### config.mk
export PLATFORM = ihp-sg13g2
export DESIGN_NAME = mem_port_arbiter
export DESIGN_NICKNAME = d
export VERILOG_FILES = /design/src/rtl/mem_port_arbiter.sv
export SDC_FILE = /design/constraint.sdc
export NUM_CORES = 1
export LEC_CHECK = 0
export ABC_AREA = 0
export BUFFER_PORTS_ARGS = -buffer_cell sg13g2_buf_2
export CAP_MARGIN = 0
export CORE_MARGIN = 20
export CORE_UTILIZATION = 35
export DETAILED_ROUTE_END_ITERATION = 6
export PLACE_DENSITY_LB_ADDON = 0.05
export SLEW_MARGIN = 30
export SYNTH_ARGS = -nofsm -noshare
export SYNTH_HDL_FRONTEND = slang
export SYNTH_SLANG_ARGS = --single-unit
### constraint.sdc
create_clock -name clk -period 2.8 [get_ports clk]
set_input_delay 0.42 -clock clk [delete_from_list [all_inputs] [get_ports clk]]
set_output_delay 0.42 -clock clk [all_outputs]
set_load 0.03 [all_outputs]
### src/rtl/mem_port_arbiter.sv
// mem_port_arbiter
//   Shares one single-port synchronous RAM between two requesters: port 0
//   (accumulator controller reads) and port 1 (host loader writes/reads).
//   One transaction is in flight at a time and ties are broken round-robin.
//
// Handshake (both ports): the requester raises reqN and holds rwN/addrN/wdataN
//   stable until ackN. The arbiter latches the command when it grants, so a
//   req that drops before ack still completes and still gets its ack pulse.
//   ackN is a single-cycle completion pulse. rvalidN rides with ackN on reads
//   only, and rdata is valid while rvalidN is high. A req that is still high in
//   the cycle after ack is treated as a new request.
//
// Ports
//   clk, rst          clock (rising edge), asynchronous active-low reset
//   req0/1, rw0/1     request, 1 = read / 0 = write
//   addr0/1, wdata0/1 command address and write data
//   gnt0/1            granted port, high in ISSUE, WAIT and RESP
//   ack0/1, rvalid0/1 completion pulse, read-data-valid pulse
//   rdata             read data, held between reads
//   mem_en/rw/addr/wdata  RAM command; mem_en is high only in ISSUE
//   mem_rdata         RAM read data, valid RD_LAT cycles after mem_en
//   fsm_state         current FSM state (0 IDLE, 1 ISSUE, 2 WAIT, 3 RESP)
//
// RD_LAT must be 1..4. The WAIT down-counter is two bits wide.
module mem_port_arbiter #(
  parameter int AW     = 4,
  parameter int DW     = 8,
  parameter int RD_LAT = 1
) (
  input  logic          clk,
  input  logic          rst,
  input  logic          req0,
  input  logic          req1,
  input  logic          rw0,
  input  logic          rw1,
  input  logic [AW-1:0] addr0,
  input  logic [AW-1:0] addr1,
  input  logic [DW-1:0] wdata0,
  input  logic [DW-1:0] wdata1,
  output logic          gnt0,
  output logic          gnt1,
  output logic          ack0,
  output logic          ack1,
  output logic          rvalid0,
  output logic          rvalid1,
  output logic [DW-1:0] rdata,
  output logic          mem_en,
  output logic          mem_rw,
  output logic [AW-1:0] mem_addr,
  output logic [DW-1:0] mem_wdata,
  input  logic [DW-1:0] mem_rdata,
  output logic [1:0]    fsm_state
);

  typedef enum logic [1:0] {
    S_IDLE  = 2'd0,
    S_ISSUE = 2'd1,
    S_WAIT  = 2'd2,
    S_RESP  = 2'd3
  } state_t;

  localparam int CW = 2;

  state_t        state;
  state_t        state_nxt;
  logic          sel;        // granted port: 0 or 1
  logic          lat_rw;
  logic [AW-1:0] lat_addr;
  logic [DW-1:0] lat_wdata;
  logic          rr_last;    // port granted most recently
  logic [CW-1:0] cnt;
  logic [DW-1:0] rdata_q;
  logic          any_req;
  logic          pick;

  assign any_req = req0 | req1;
  // On a tie, the port that was not granted last time wins.
  // Otherwise the only requester wins.
  assign pick    = (req0 & req1) ? ~rr_last : req1;

  // State register
  always_ff @(posedge clk or negedge rst) begin
    if (!rst) state <= S_IDLE;
    else      state <= state_nxt;
  end

  // Next-state logic
  always_comb begin
    state_nxt = state;
    case (state)
      S_IDLE:  if (any_req) state_nxt = S_ISSUE;
      S_ISSUE: state_nxt = lat_rw ? S_WAIT : S_RESP;
      S_WAIT:  if (cnt == '0) state_nxt = S_RESP;
      S_RESP:  state_nxt = S_IDLE;
      default: state_nxt = S_IDLE;
    endcase
  end

  // Command latch, round-robin pointer, WAIT counter and read-data register
  always_ff @(posedge clk or negedge rst) begin
    if (!rst) begin
      sel       <= 1'b0;
      lat_rw    <= 1'b0;
      lat_addr  <= '0;
      lat_wdata <= '0;
      rr_last   <= 1'b1;
      cnt       <= '0;
      rdata_q   <= '0;
    end else begin
      case (state)
        S_IDLE: begin
          if (any_req) begin
            sel       <= pick;
            rr_last   <= pick;
            lat_rw    <= pick ? rw1    : rw0;
            lat_addr  <= pick ? addr1  : addr0;
            lat_wdata <= pick ? wdata1 : wdata0;
          end
        end
        S_ISSUE: cnt <= CW'(RD_LAT - 1);
        S_WAIT: begin
          // mem_rdata is valid in the last WAIT cycle, which is
          // RD_LAT cycles after the mem_en cycle.
          if (cnt == '0) rdata_q <= mem_rdata;
          else           cnt     <= cnt - 1'b1;
        end
        default: ;
      endcase
    end
  end

  // Outputs are decoded from state, so they clear together with the
  // asynchronous reset.
  always_comb begin
    gnt0      = (state != S_IDLE) & ~sel;
    gnt1      = (state != S_IDLE) &  sel;
    ack0      = (state == S_RESP) & ~sel;
    ack1      = (state == S_RESP) &  sel;
    rvalid0   = (state == S_RESP) & ~sel & lat_rw;
    rvalid1   = (state == S_RESP) &  sel & lat_rw;
    rdata     = rdata_q;
    mem_en    = (state == S_ISSUE);
    mem_rw    = lat_rw;
    mem_addr  = lat_addr;
    mem_wdata = lat_wdata;
    fsm_state = state;
  end

endmodule
==> impl_metrics.csv, run 1 <==
group,metric,value,unit
synthesis,syn_inst,133,
cts,cts_setup_buffers,0,
detailed_routing,detail-route-antenna-nets,0,
floorplan,io-pin-count,68,
floorplan,start_util,37.0,%
detailed_routing,first_pass_iters,4,
floorplan,die_h,124,microns
floorplan,rows,21,
synthesis,yosys.area.top_type_share,53.9,%
cells_and_area,fillers,412,
cells_and_area,nets,251,
floorplan,tap-cell-count,0,
outcome,status,"finished, final reports clean",
timing,finalClockSkew,4.97,ps
detailed_routing,wl_per_cell,28.9,microns
synthesis,yosysWarnings,1,
cells_and_area,regArea,1320,sq um
worst_setup_path,crit_family,"buffers and inverters",
synthesis,yosysMostFrequentCell,"dfrbpq_1",
timing,hold_viol,0,
floorplan,core_region_area,6630,sq um
timing,final_max_slew_viol_count,0,
timing,fin_ws,1340,ps
timing,tns,0,ps
worst_setup_path,end_kind,"output port",
synthesis,synth_seq_cells,27,
worst_setup_path,cp_data_required_time,2380,ps
timing,relSlewSlack,88.5,%
synthesis,synthesis.area,2450,sq um
detailed_routing,drt-total-wl,6130,microns
cts,postCtsHoldBufs,0,
cts,root_buffer,"buf_4",
global_route,track_usage,5.56,%
placement,routabilityCongestion,0.553,
timing,finalCritPeriodShare,52.0,%
pwr,total_power,1.68,mW
timing,min_period,1460,ps
global_route,grt_pass1_wl,9480,microns
worst_setup_path,path_max_fanout,8,
placement,dp_hpwl,5080,microns
floorplan,die_area,15300,sq um
worst_setup_path,crit_arrival,1040,ps
synthesis,synth_cell_type_count,23,
timing,fanout_violations,0,
synthesis,synth_nets,171,
placement,buffer_ports.inserted,67,
timing,clock.fmax,687,MHz
job,drv_cap,0,
cts,clk_pin_slew,50,ps
pwr,peakVddDrop,3.41,mV
detailed_routing,drtIter0Drc,49,
global_route,grt_remaining_overflow,0,
cells_and_area,synthToLayoutAreaGrowth,27.7,%
cts,cts_resized,0,
detailed_routing,vias,1288,
worst_setup_path,critical_path_class,"reg2out",
global_route,antenna_found_initial,0,
synthesis,synth_top_area_cell,"dfrbpq_1",
timing,finalSetupViolations,0,
worst_setup_path,cpMaxStageDelayCell,"buf_1",
floorplan,die_w,124,microns
placement,dp.cells,206,
detailed_routing,drc,0,
cells_and_area,multiInputGateArea,956,sq um
pwr,power_density,537,nW/um^2
worst_setup_path,slowest_delay,210,ps
cts,cts_inserted_buffers,5,
synthesis,synth_commonest_cells,"dfrbpq_1 (27), nand4_1 (26), nand3_1 (15), o21ai_1 (15), buf_1 (10)",
cells_and_area,drive_above_1_share,34.9,%
global_route,grt_pass1_vias,1383,
synthesis,ys.flop_type,"dfrbpq_1",
cells_and_area,instances_no_fill,212,
worst_setup_path,crit_buf_inv,3,
cts,clk_path_buf_depth,2,
timing,tightest_slew,289,ps
cts,clkLatencyLatePin,200,ps
global_route,grt_max_degree,9,
worst_hold_path,hold_class,"reg2reg",
synthesis,avgSynthCellArea,18.4,sq um
cts,htreeDepth,2,
cells_and_area,antennaDiodeCount,0,
worst_setup_path,crit_path_start_kind,"flop",
pwr,leakagePower,234,nW
cts,cts_tree,"done",
cts,clock_sinks,27,
synthesis,synth_area_leaders,"dfrbpq_1 (54%), nand4_1 (12%), mux2_1 (5.9%)",
placement,dp_slack,1360,ps
worst_setup_path,path_cells,"buf_1 -> inv_8 -> nor3_1 -> and2_1 -> buf_2",
detailed_routing,viasPerCell,6.08,
timing,rsz0062_at_grt,"no",
synthesis,ys_seq_area_share,53.9,%
-- layout make-up --
class | count | area share [%]
clock buffers | 5 | 2.32
repair buffers | 87 | 24.0
inverters | 2 | 0.753
multi-input cells | 90 | 30.5
flip-flops and latches | 27 | 42.2
clock inverters | 1 | 0.174
-- power by group --
part / switching (mW) / internal, mW
logic: 0.434 / 0.270
clock network: 0.0817 / 0.0672
registers: 0.0663 / 0.765
total: 0.582 / 1.10
-- cell families after synthesis --
kind of cell | synth area share [%]
compound gates | 7.84
simple gates | 24.6
xor+xnor | 0.592
flops | 53.9
buf+inv | 7.10
mux | 5.92
-- worst reg2reg max path, stage by stage (launching register included) --
cell and delay, ps:
dfrbpq_1 230, nor2_1 220, buf_1 190, buf_1 160
buf_1 190, nand4_1 150, nand3_1 70
-- flip-flops by register name, indices dropped and copies added, names as in the netlist --
name	count
mem_wdata	8
rdata	8
mem_addr	4
cnt	2
fsm_state	2
mem_rw	1
rr_last	1
sel	1
-- per-stage QoR --
step           utilization, %  cell area, sq um  hold WS [ps]
2_1_floorplan               -              2450           274
3_3_place_gp             46.1              3060           288
3_5_place_dp             46.1              3060           300
4_1_cts                  47.3              3130           315
5_1_grt                  47.3              3130           335
6_report                 47.3              3130           315
-- placed cells by master, fill, tap and decap left out --
cell type	instances
nand2_1	3
inv_1	2
nand2b_1	2
buf_4	5
nor4_2	1
and2_1	5
a21o_1	3
inv_8	1
nor2_1	4
xor2_1	1
dfrbpq_1	27
buf_1	20
and3_1	1
nor2b_1	1
o21ai_1	15
nand3_1	15
nor3_1	2
or2_1	1
buf_2	67
a21oi_1	2
mux2_1	8
nand4_1	26
-- path summary, 6_finish.rpt --
kind | start | end | slack, ps | depth (start not counted)
max | fsm_state[1]$_DFFE_PN0P_ | rvalid0 | 1340 | 5
min | cnt[1]$_DFFE_PN0P_ | cnt[1]$_DFFE_PN0P_ | 320 | 2
max reg2reg | fsm_state[0]$_DFFE_PN0P_ | mem_addr[3]$_DFFE_PN0P_ | 1470 | 6
min reg2reg | cnt[1]$_DFFE_PN0P_ | cnt[1]$_DFFE_PN0P_ | 320 | 2
max in group asynchronous | rst | fsm_state[1]$_DFFE_PN0P_ | 1710 | 4
min in group asynchronous | rst | mem_wdata[2]$_DFFE_PN0P_ | 410 | 1
-- per-layer routing --
metal | global-route usage, % | wire length [microns] | vias to the layer above
Metal1 | - | - | 676
Metal2 | 14.9 | 3440 | 583
Metal3 | 8.04 | 2510 | 29
Metal4 | 0.182 | 178 | 0
Metal5 | 0 | 0 | -
Note: power is estimated with default switching activity, not from simulation.
==> inputs of run 2 (changes only) <==
ABC_AREA = 1   (was 0)
clock period = 1.3 ns   (was 2.8 ns; I/O delays follow)
==> run 2 against run 1 <==
Effect of this change:
- non-clock buffer count is 8 lower
- core utilization is 0.28 points lower
- power is 110% higher
- via count is 9.7% lower
- register-to-register slack worse by 1200 ps
- largest power group unchanged
==> impl_metrics.csv, run 2 <==
group,metric,value,unit
cts,cts_resized,0,
floorplan,start_util,36.6,%
placement,buffer_ports.inserted,67,
floorplan,core_region_area,6550,sq um
timing,finalSetupViolations,0,
detailed_routing,wl_metal4,41,microns
timing,finalCritPeriodShare,86.4,%
cells_and_area,fillers,396,
cts,root_buffer,"buf_4",
synthesis,synth.area.mux_share,6.05,%
cts,clock_sinks,27,
global_route,grt_pass1_vias,1267,
synthesis,synthesis.area,2400,sq um
synthesis,synth_seq_cells,27,
cells_and_area,drive_above_1_share,42.7,%
global_route,grt_remaining_overflow,0,
synthesis,synth_comb_area_leader,"simple AND/OR/NAND/NOR gates",
detailed_routing,vias,1163,
detailed_routing,wl_per_cell,26.4,microns
synthesis,synth_compound_area_share,1.89,%
cells_and_area,antennaDiodeCount,0,
floorplan,die_area,15100,sq um
cts,clk_path_buf_depth,2,
synthesis,yosys.area.top_type_share,55.1,%
timing,finalClockSkew,4.79,ps
timing,tightest_slew,219,ps
global_route,antenna_found_initial,0,
pwr,power_density,1170,nW/um^2
pwr,total_power,3.60,mW
synthesis,synthSimpleGateAreaFrac,30.0,%
cells_and_area,nets,250,
pwr,peakVddDrop,9.08,mV
timing,hold_viol,0,
worst_setup_path,cp_data_required_time,1110,ps
floorplan,die_w,123,microns
synthesis,synthXorXnorAreaFrac,0,%
detailed_routing,drc,0,
detailed_routing,drtIter0Drc,51,
cells_and_area,final_common_cell,"buf_2",
synthesis,synth_nets,170,
cts,postCtsHoldBufs,0,
job,drv_cap,0,
synthesis,avgSynthCellArea,18.2,sq um
worst_setup_path,end_kind,"output port",
synthesis,ys.flop_type,"dfrbpq_1",
timing,rsz0062_at_grt,"no",
cts,clkLatencyLatePin,190,ps
worst_setup_path,path_max_fanout,6,
synthesis,ys_seq_area_share,55.1,%
timing,tns,0,ps
timing,final_max_slew_viol_count,0,
global_route,track_usage,5.20,%
cts,htreeDepth,2,
global_route,grt_pass1_wl,8560,microns
worst_setup_path,critical_path_class,"reg2out",
timing,min_period,1120,ps
synthesis,synth_cell_type_count,18,
detailed_routing,wl_metal3,2470,microns
cts,cts_tree,"done",
timing,holdWs,184,ps
synthesis,yosysWarnings,1,
timing,relSlewSlack,91.3,%
detailed_routing,drt-total-wl,5570,microns
floorplan,rows,21,
worst_setup_path,crit_path_start_kind,"flop",
outcome,status,"finished, final reports clean",
cts,cts_setup_buffers,0,
cts,clk_pin_slew,50,ps
worst_setup_path,r2r_cells,4,
timing,fanout_violations,0,
cts,cts_inserted_buffers,5,
detailed_routing,wl_metal2,3060,microns
detailed_routing,detail-route-antenna-nets,0,
synthesis,synth_top_area_cell,"dfrbpq_1",
worst_hold_path,holdPathStages,3,
worst_setup_path,crit_arrival,930,ps
placement,routabilityCongestion,0.535,
detailed_routing,first_pass_iters,4,
worst_hold_path,hold_class,"in2reg",
cells_and_area,final_cell_mix,"buf_2 (68), dfrbpq_1 (27), nand3_1 (26), nand4_1 (13), nand2_2 (12)",
floorplan,die_h,123,microns
floorplan,io-pin-count,68,
global_route,grt_max_degree,9,
floorplan,tap-cell-count,0,
cells_and_area,synthToLayoutAreaGrowth,28.4,%
synthesis,syn_inst,132,
timing,clock.fmax,891,MHz
synthesis,synth_commonest_cells,"dfrbpq_1 (27), nand3_1 (26), nand4_1 (13)",
synthesis,yosysMostFrequentCell,"dfrbpq_1",
pwr,leakagePower,234,nW
placement,dp_hpwl,4600,microns
detailed_routing,viasPerCell,5.51,
synthesis,synth_area_leaders,"dfrbpq_1 (55%), nand3_1 (9.8%), mux2_1 (6.1%)",
==> run 2: logic make-up after synthesis <==
logic type / Yosys count
buffers and inverters: 15
AOI/OAI and AO/OA: 5
DFF: 27
and+or+nand+nor: 77
muxes: 8
==> run 2: metal layers <==
layer / global-route usage [%] / part of all wire, % / up-vias
Metal1: - / - / 641
Metal2: 13.2 / 55 / 508
Metal3: 8.24 / 44 / 12
Metal4: 0 / 0.74 / 2
Metal5: 0 / 0.054 / -
==> run 2: critical path, cell delays in order, from the launching register on <==
cell and delay, ps:
dfrbpq_1 300, nand2_1 170, nor3_1 110, buf_2 150
==> run 2: cell type report <==
class	count	area, sq um	area share, %
clock buffer	5	72.6	2.36
clock inverter	1	5.44	0.177
timing repair buffer	79	697	22.6
inverter	9	72.6	2.36
sequential	27	1320	43.0
multi-input combinational	90	909	29.5
==> run 2: per-stage QoR <==
step / utilization (%) / instances / setup WS, ps / cell area (sq um)
after global placement: 45.8 / 205 / 337 / 3000
after detailed placement: 45.8 / 205 / 301 / 3000
after floorplan: - / 132 / 237 / 2400
after global routing: 47.0 / 211 / 80.6 / 3080
after CTS: 47.0 / 211 / 156 / 3080
final: 47.0 / 211 / 177 / 3080
==> run 2: final timing paths <==
path | from | endpoint | slack (ps)
hold reg to reg | cnt[1]$_DFFE_PN0P_ | cnt[1]$_DFFE_PN0P_ | 280
hold / removal | addr0[1] | mem_addr[1]$_DFFE_PN0P_ | 180
setup reg to reg | fsm_state[1]$_DFFE_PN0P_ | mem_wdata[6]$_DFFE_PN0P_ | 310
min in group asynchronous | rst | mem_wdata[6]$_DFFE_PN0P_ | 230
setup / recovery | fsm_state[1]$_DFFE_PN0P_ | rvalid1 | 180
max in group asynchronous | rst | rdata[3]$_DFFE_PN0P_ | 780
==> run 2: report_power, final <==
group	internal, mW	switching (mW)
combinational	0.567	0.900
sequential	1.65	0.172
clock	0.145	0.169
==> inputs of run 3 (changes only) <==
PLACE_DENSITY_LB_ADDON = unset   (was 0.05)
==> run 3 against run 2 <==
Effect of this change:
- register-to-register slack gained 40 ps
- final area grew 0.18%
- critical path depth is the same
- global-route usage is essentially flat
- highest routed layer is now Metal4
==> impl_metrics.csv, run 3 (synthesis results as in run 2) <==
group,metric,value,unit
worst_setup_path,cp_data_required_time,1110,ps
worst_setup_path,critical_path_class,"reg2out",
global_route,grt_remaining_overflow,0,
worst_setup_path,crit_path_start_kind,"flop",
cells_and_area,multiInputGateArea,909,sq um
detailed_routing,first_pass_iters,4,
floorplan,die_h,123,microns
global_route,track_usage,5.18,%
worst_setup_path,path_max_fanout,6,
timing,hold_viol,0,
placement,dp_slack,345,ps
worst_setup_path,crit_arrival,940,ps
timing,rsz0062_at_grt,"no",
worst_setup_path,end_kind,"output port",
floorplan,die_area,15100,sq um
cells_and_area,final_common_cell,"buf_2",
timing,clock.fmax,881,MHz
timing,final_max_slew_viol_count,0,
placement,placed_cell_area,3010,sq um
pwr,power_density,1170,nW/um^2
cts,clock_sinks,27,
cts,cts_setup_buffers,0,
timing,min_period,1130,ps
detailed_routing,wl_metal3,2820,microns
placement,buffer_ports.inserted,67,
timing,fanout_violations,0,
cells_and_area,antennaDiodeCount,0,
cells_and_area,synthToLayoutAreaGrowth,28.6,%
floorplan,rows,21,
floorplan,die_w,123,microns
cells_and_area,drive_above_1_share,42.0,%
job,drv_cap,0,
cts,cts_resized,0,
detailed_routing,wl_metal4,54,microns
timing,finalSetupViolations,0,
timing,finalCritPeriodShare,87.3,%
global_route,grt_pass1_vias,1273,
floorplan,io-pin-count,68,
cts,clk_pin_slew,50,ps
global_route,antenna_found_initial,0,
detailed_routing,drt-total-wl,5610,microns
detailed_routing,drc,0,
cells_and_area,finish.utilization,47.1,%
floorplan,tap-cell-count,0,
global_route,grt_max_degree,9,
cts,htreeDepth,2,
cts,postCtsHoldBufs,0,
cells_and_area,nets,251,
cts,clk_path_buf_depth,2,
timing,tns,0,ps
pwr,peakVddDrop,7.81,mV
timing,finalClockSkew,4.11,ps
cts,clkLatencyLatePin,200,ps
detailed_routing,wl_metal2,2740,microns
timing,relSlewSlack,92.0,%
timing,fin_ws,165,ps
cts,root_buffer,"buf_4",
detailed_routing,wl_per_cell,26.5,microns
floorplan,start_util,36.6,%
cts,cts_inserted_buffers,5,
floorplan,core_region_area,6550,sq um
cells_and_area,fillers,401,
detailed_routing,drtIter0Drc,56,
timing,holdWs,185,ps
cells_and_area,fin_area,3080,sq um
cells_and_area,final_cell_mix,"buf_2 (67), dfrbpq_1 (27), nand3_1 (26), nand4_1 (13), buf_1 (13)",
detailed_routing,detail-route-antenna-nets,0,
timing,tightest_slew,200,ps
outcome,status,"finished, final reports clean",
global_route,grt_pass1_wl,8550,microns
placement,dp_hpwl,4650,microns
worst_hold_path,hold_class,"in2reg",
detailed_routing,viasPerCell,5.63,
cells_and_area,regArea,1320,sq um
cts,cts_tree,"done",
placement,routabilityCongestion,0.584,
detailed_routing,vias,1194,
pwr,leakagePower,231,nW
## run 3: per-stage QoR
step | cells | power [mW]
finish | 212 | 3.61
global route | 212 | 3.81
global placement | 206 | 3.32
floorplan | 132 | 2.84
CTS | 212 | 3.65
detailed placement | 206 | 3.34
## run 3: layer usage
metal	vias up	track usage [%]	share of wire (%)
Metal3	18	9.30	50
Metal1	642	-	-
Metal5	-	0	0
Metal4	0	0	0.96
Metal2	534	11.7	49
## run 3: area by class of cell
class                      instances  share of cell area, %
timing repair buffer              80                   22.8
inverter                           9                   2.35
multi-input combinational         90                   29.5
clock inverter                     1                  0.176
clock buffer                       5                   2.35
sequential                        27                   42.9
## run 3: worst paths after layout
path                                                from                  endpoint  slack, ps  cells after the start
worst min register to register        cnt[1]$_DFFE_PN0P_        cnt[1]$_DFFE_PN0P_        280                      2
max in group asynchronous                            rst   mem_addr[0]$_DFFE_PN0P_        710                      3
worst min-delay path                           wdata0[5]  mem_wdata[5]$_DFFE_PN0P_        190                      3
min in group asynchronous                            rst  mem_wdata[6]$_DFFE_PN0P_        210                      1
worst max register to register  fsm_state[1]$_DFFE_PN0P_  mem_wdata[4]$_DFFE_PN0P_        350                      4
worst max-delay path            fsm_state[1]$_DFFE_PN0P_                   rvalid0        170                      3
## run 3: where the power goes
| group | internal (mW) | switching, mW |
|---|---|---|
| Clock | 0.144 | 0.165 |
| Sequential | 1.65 | 0.171 |
| Combinational | 0.568 | 0.904 |
## run 3: worst max-delay path: stages (launching register included)
cell      delay, ps
dfrbpq_1        300
nand2_1         170
nor3_1          120
buf_2           150
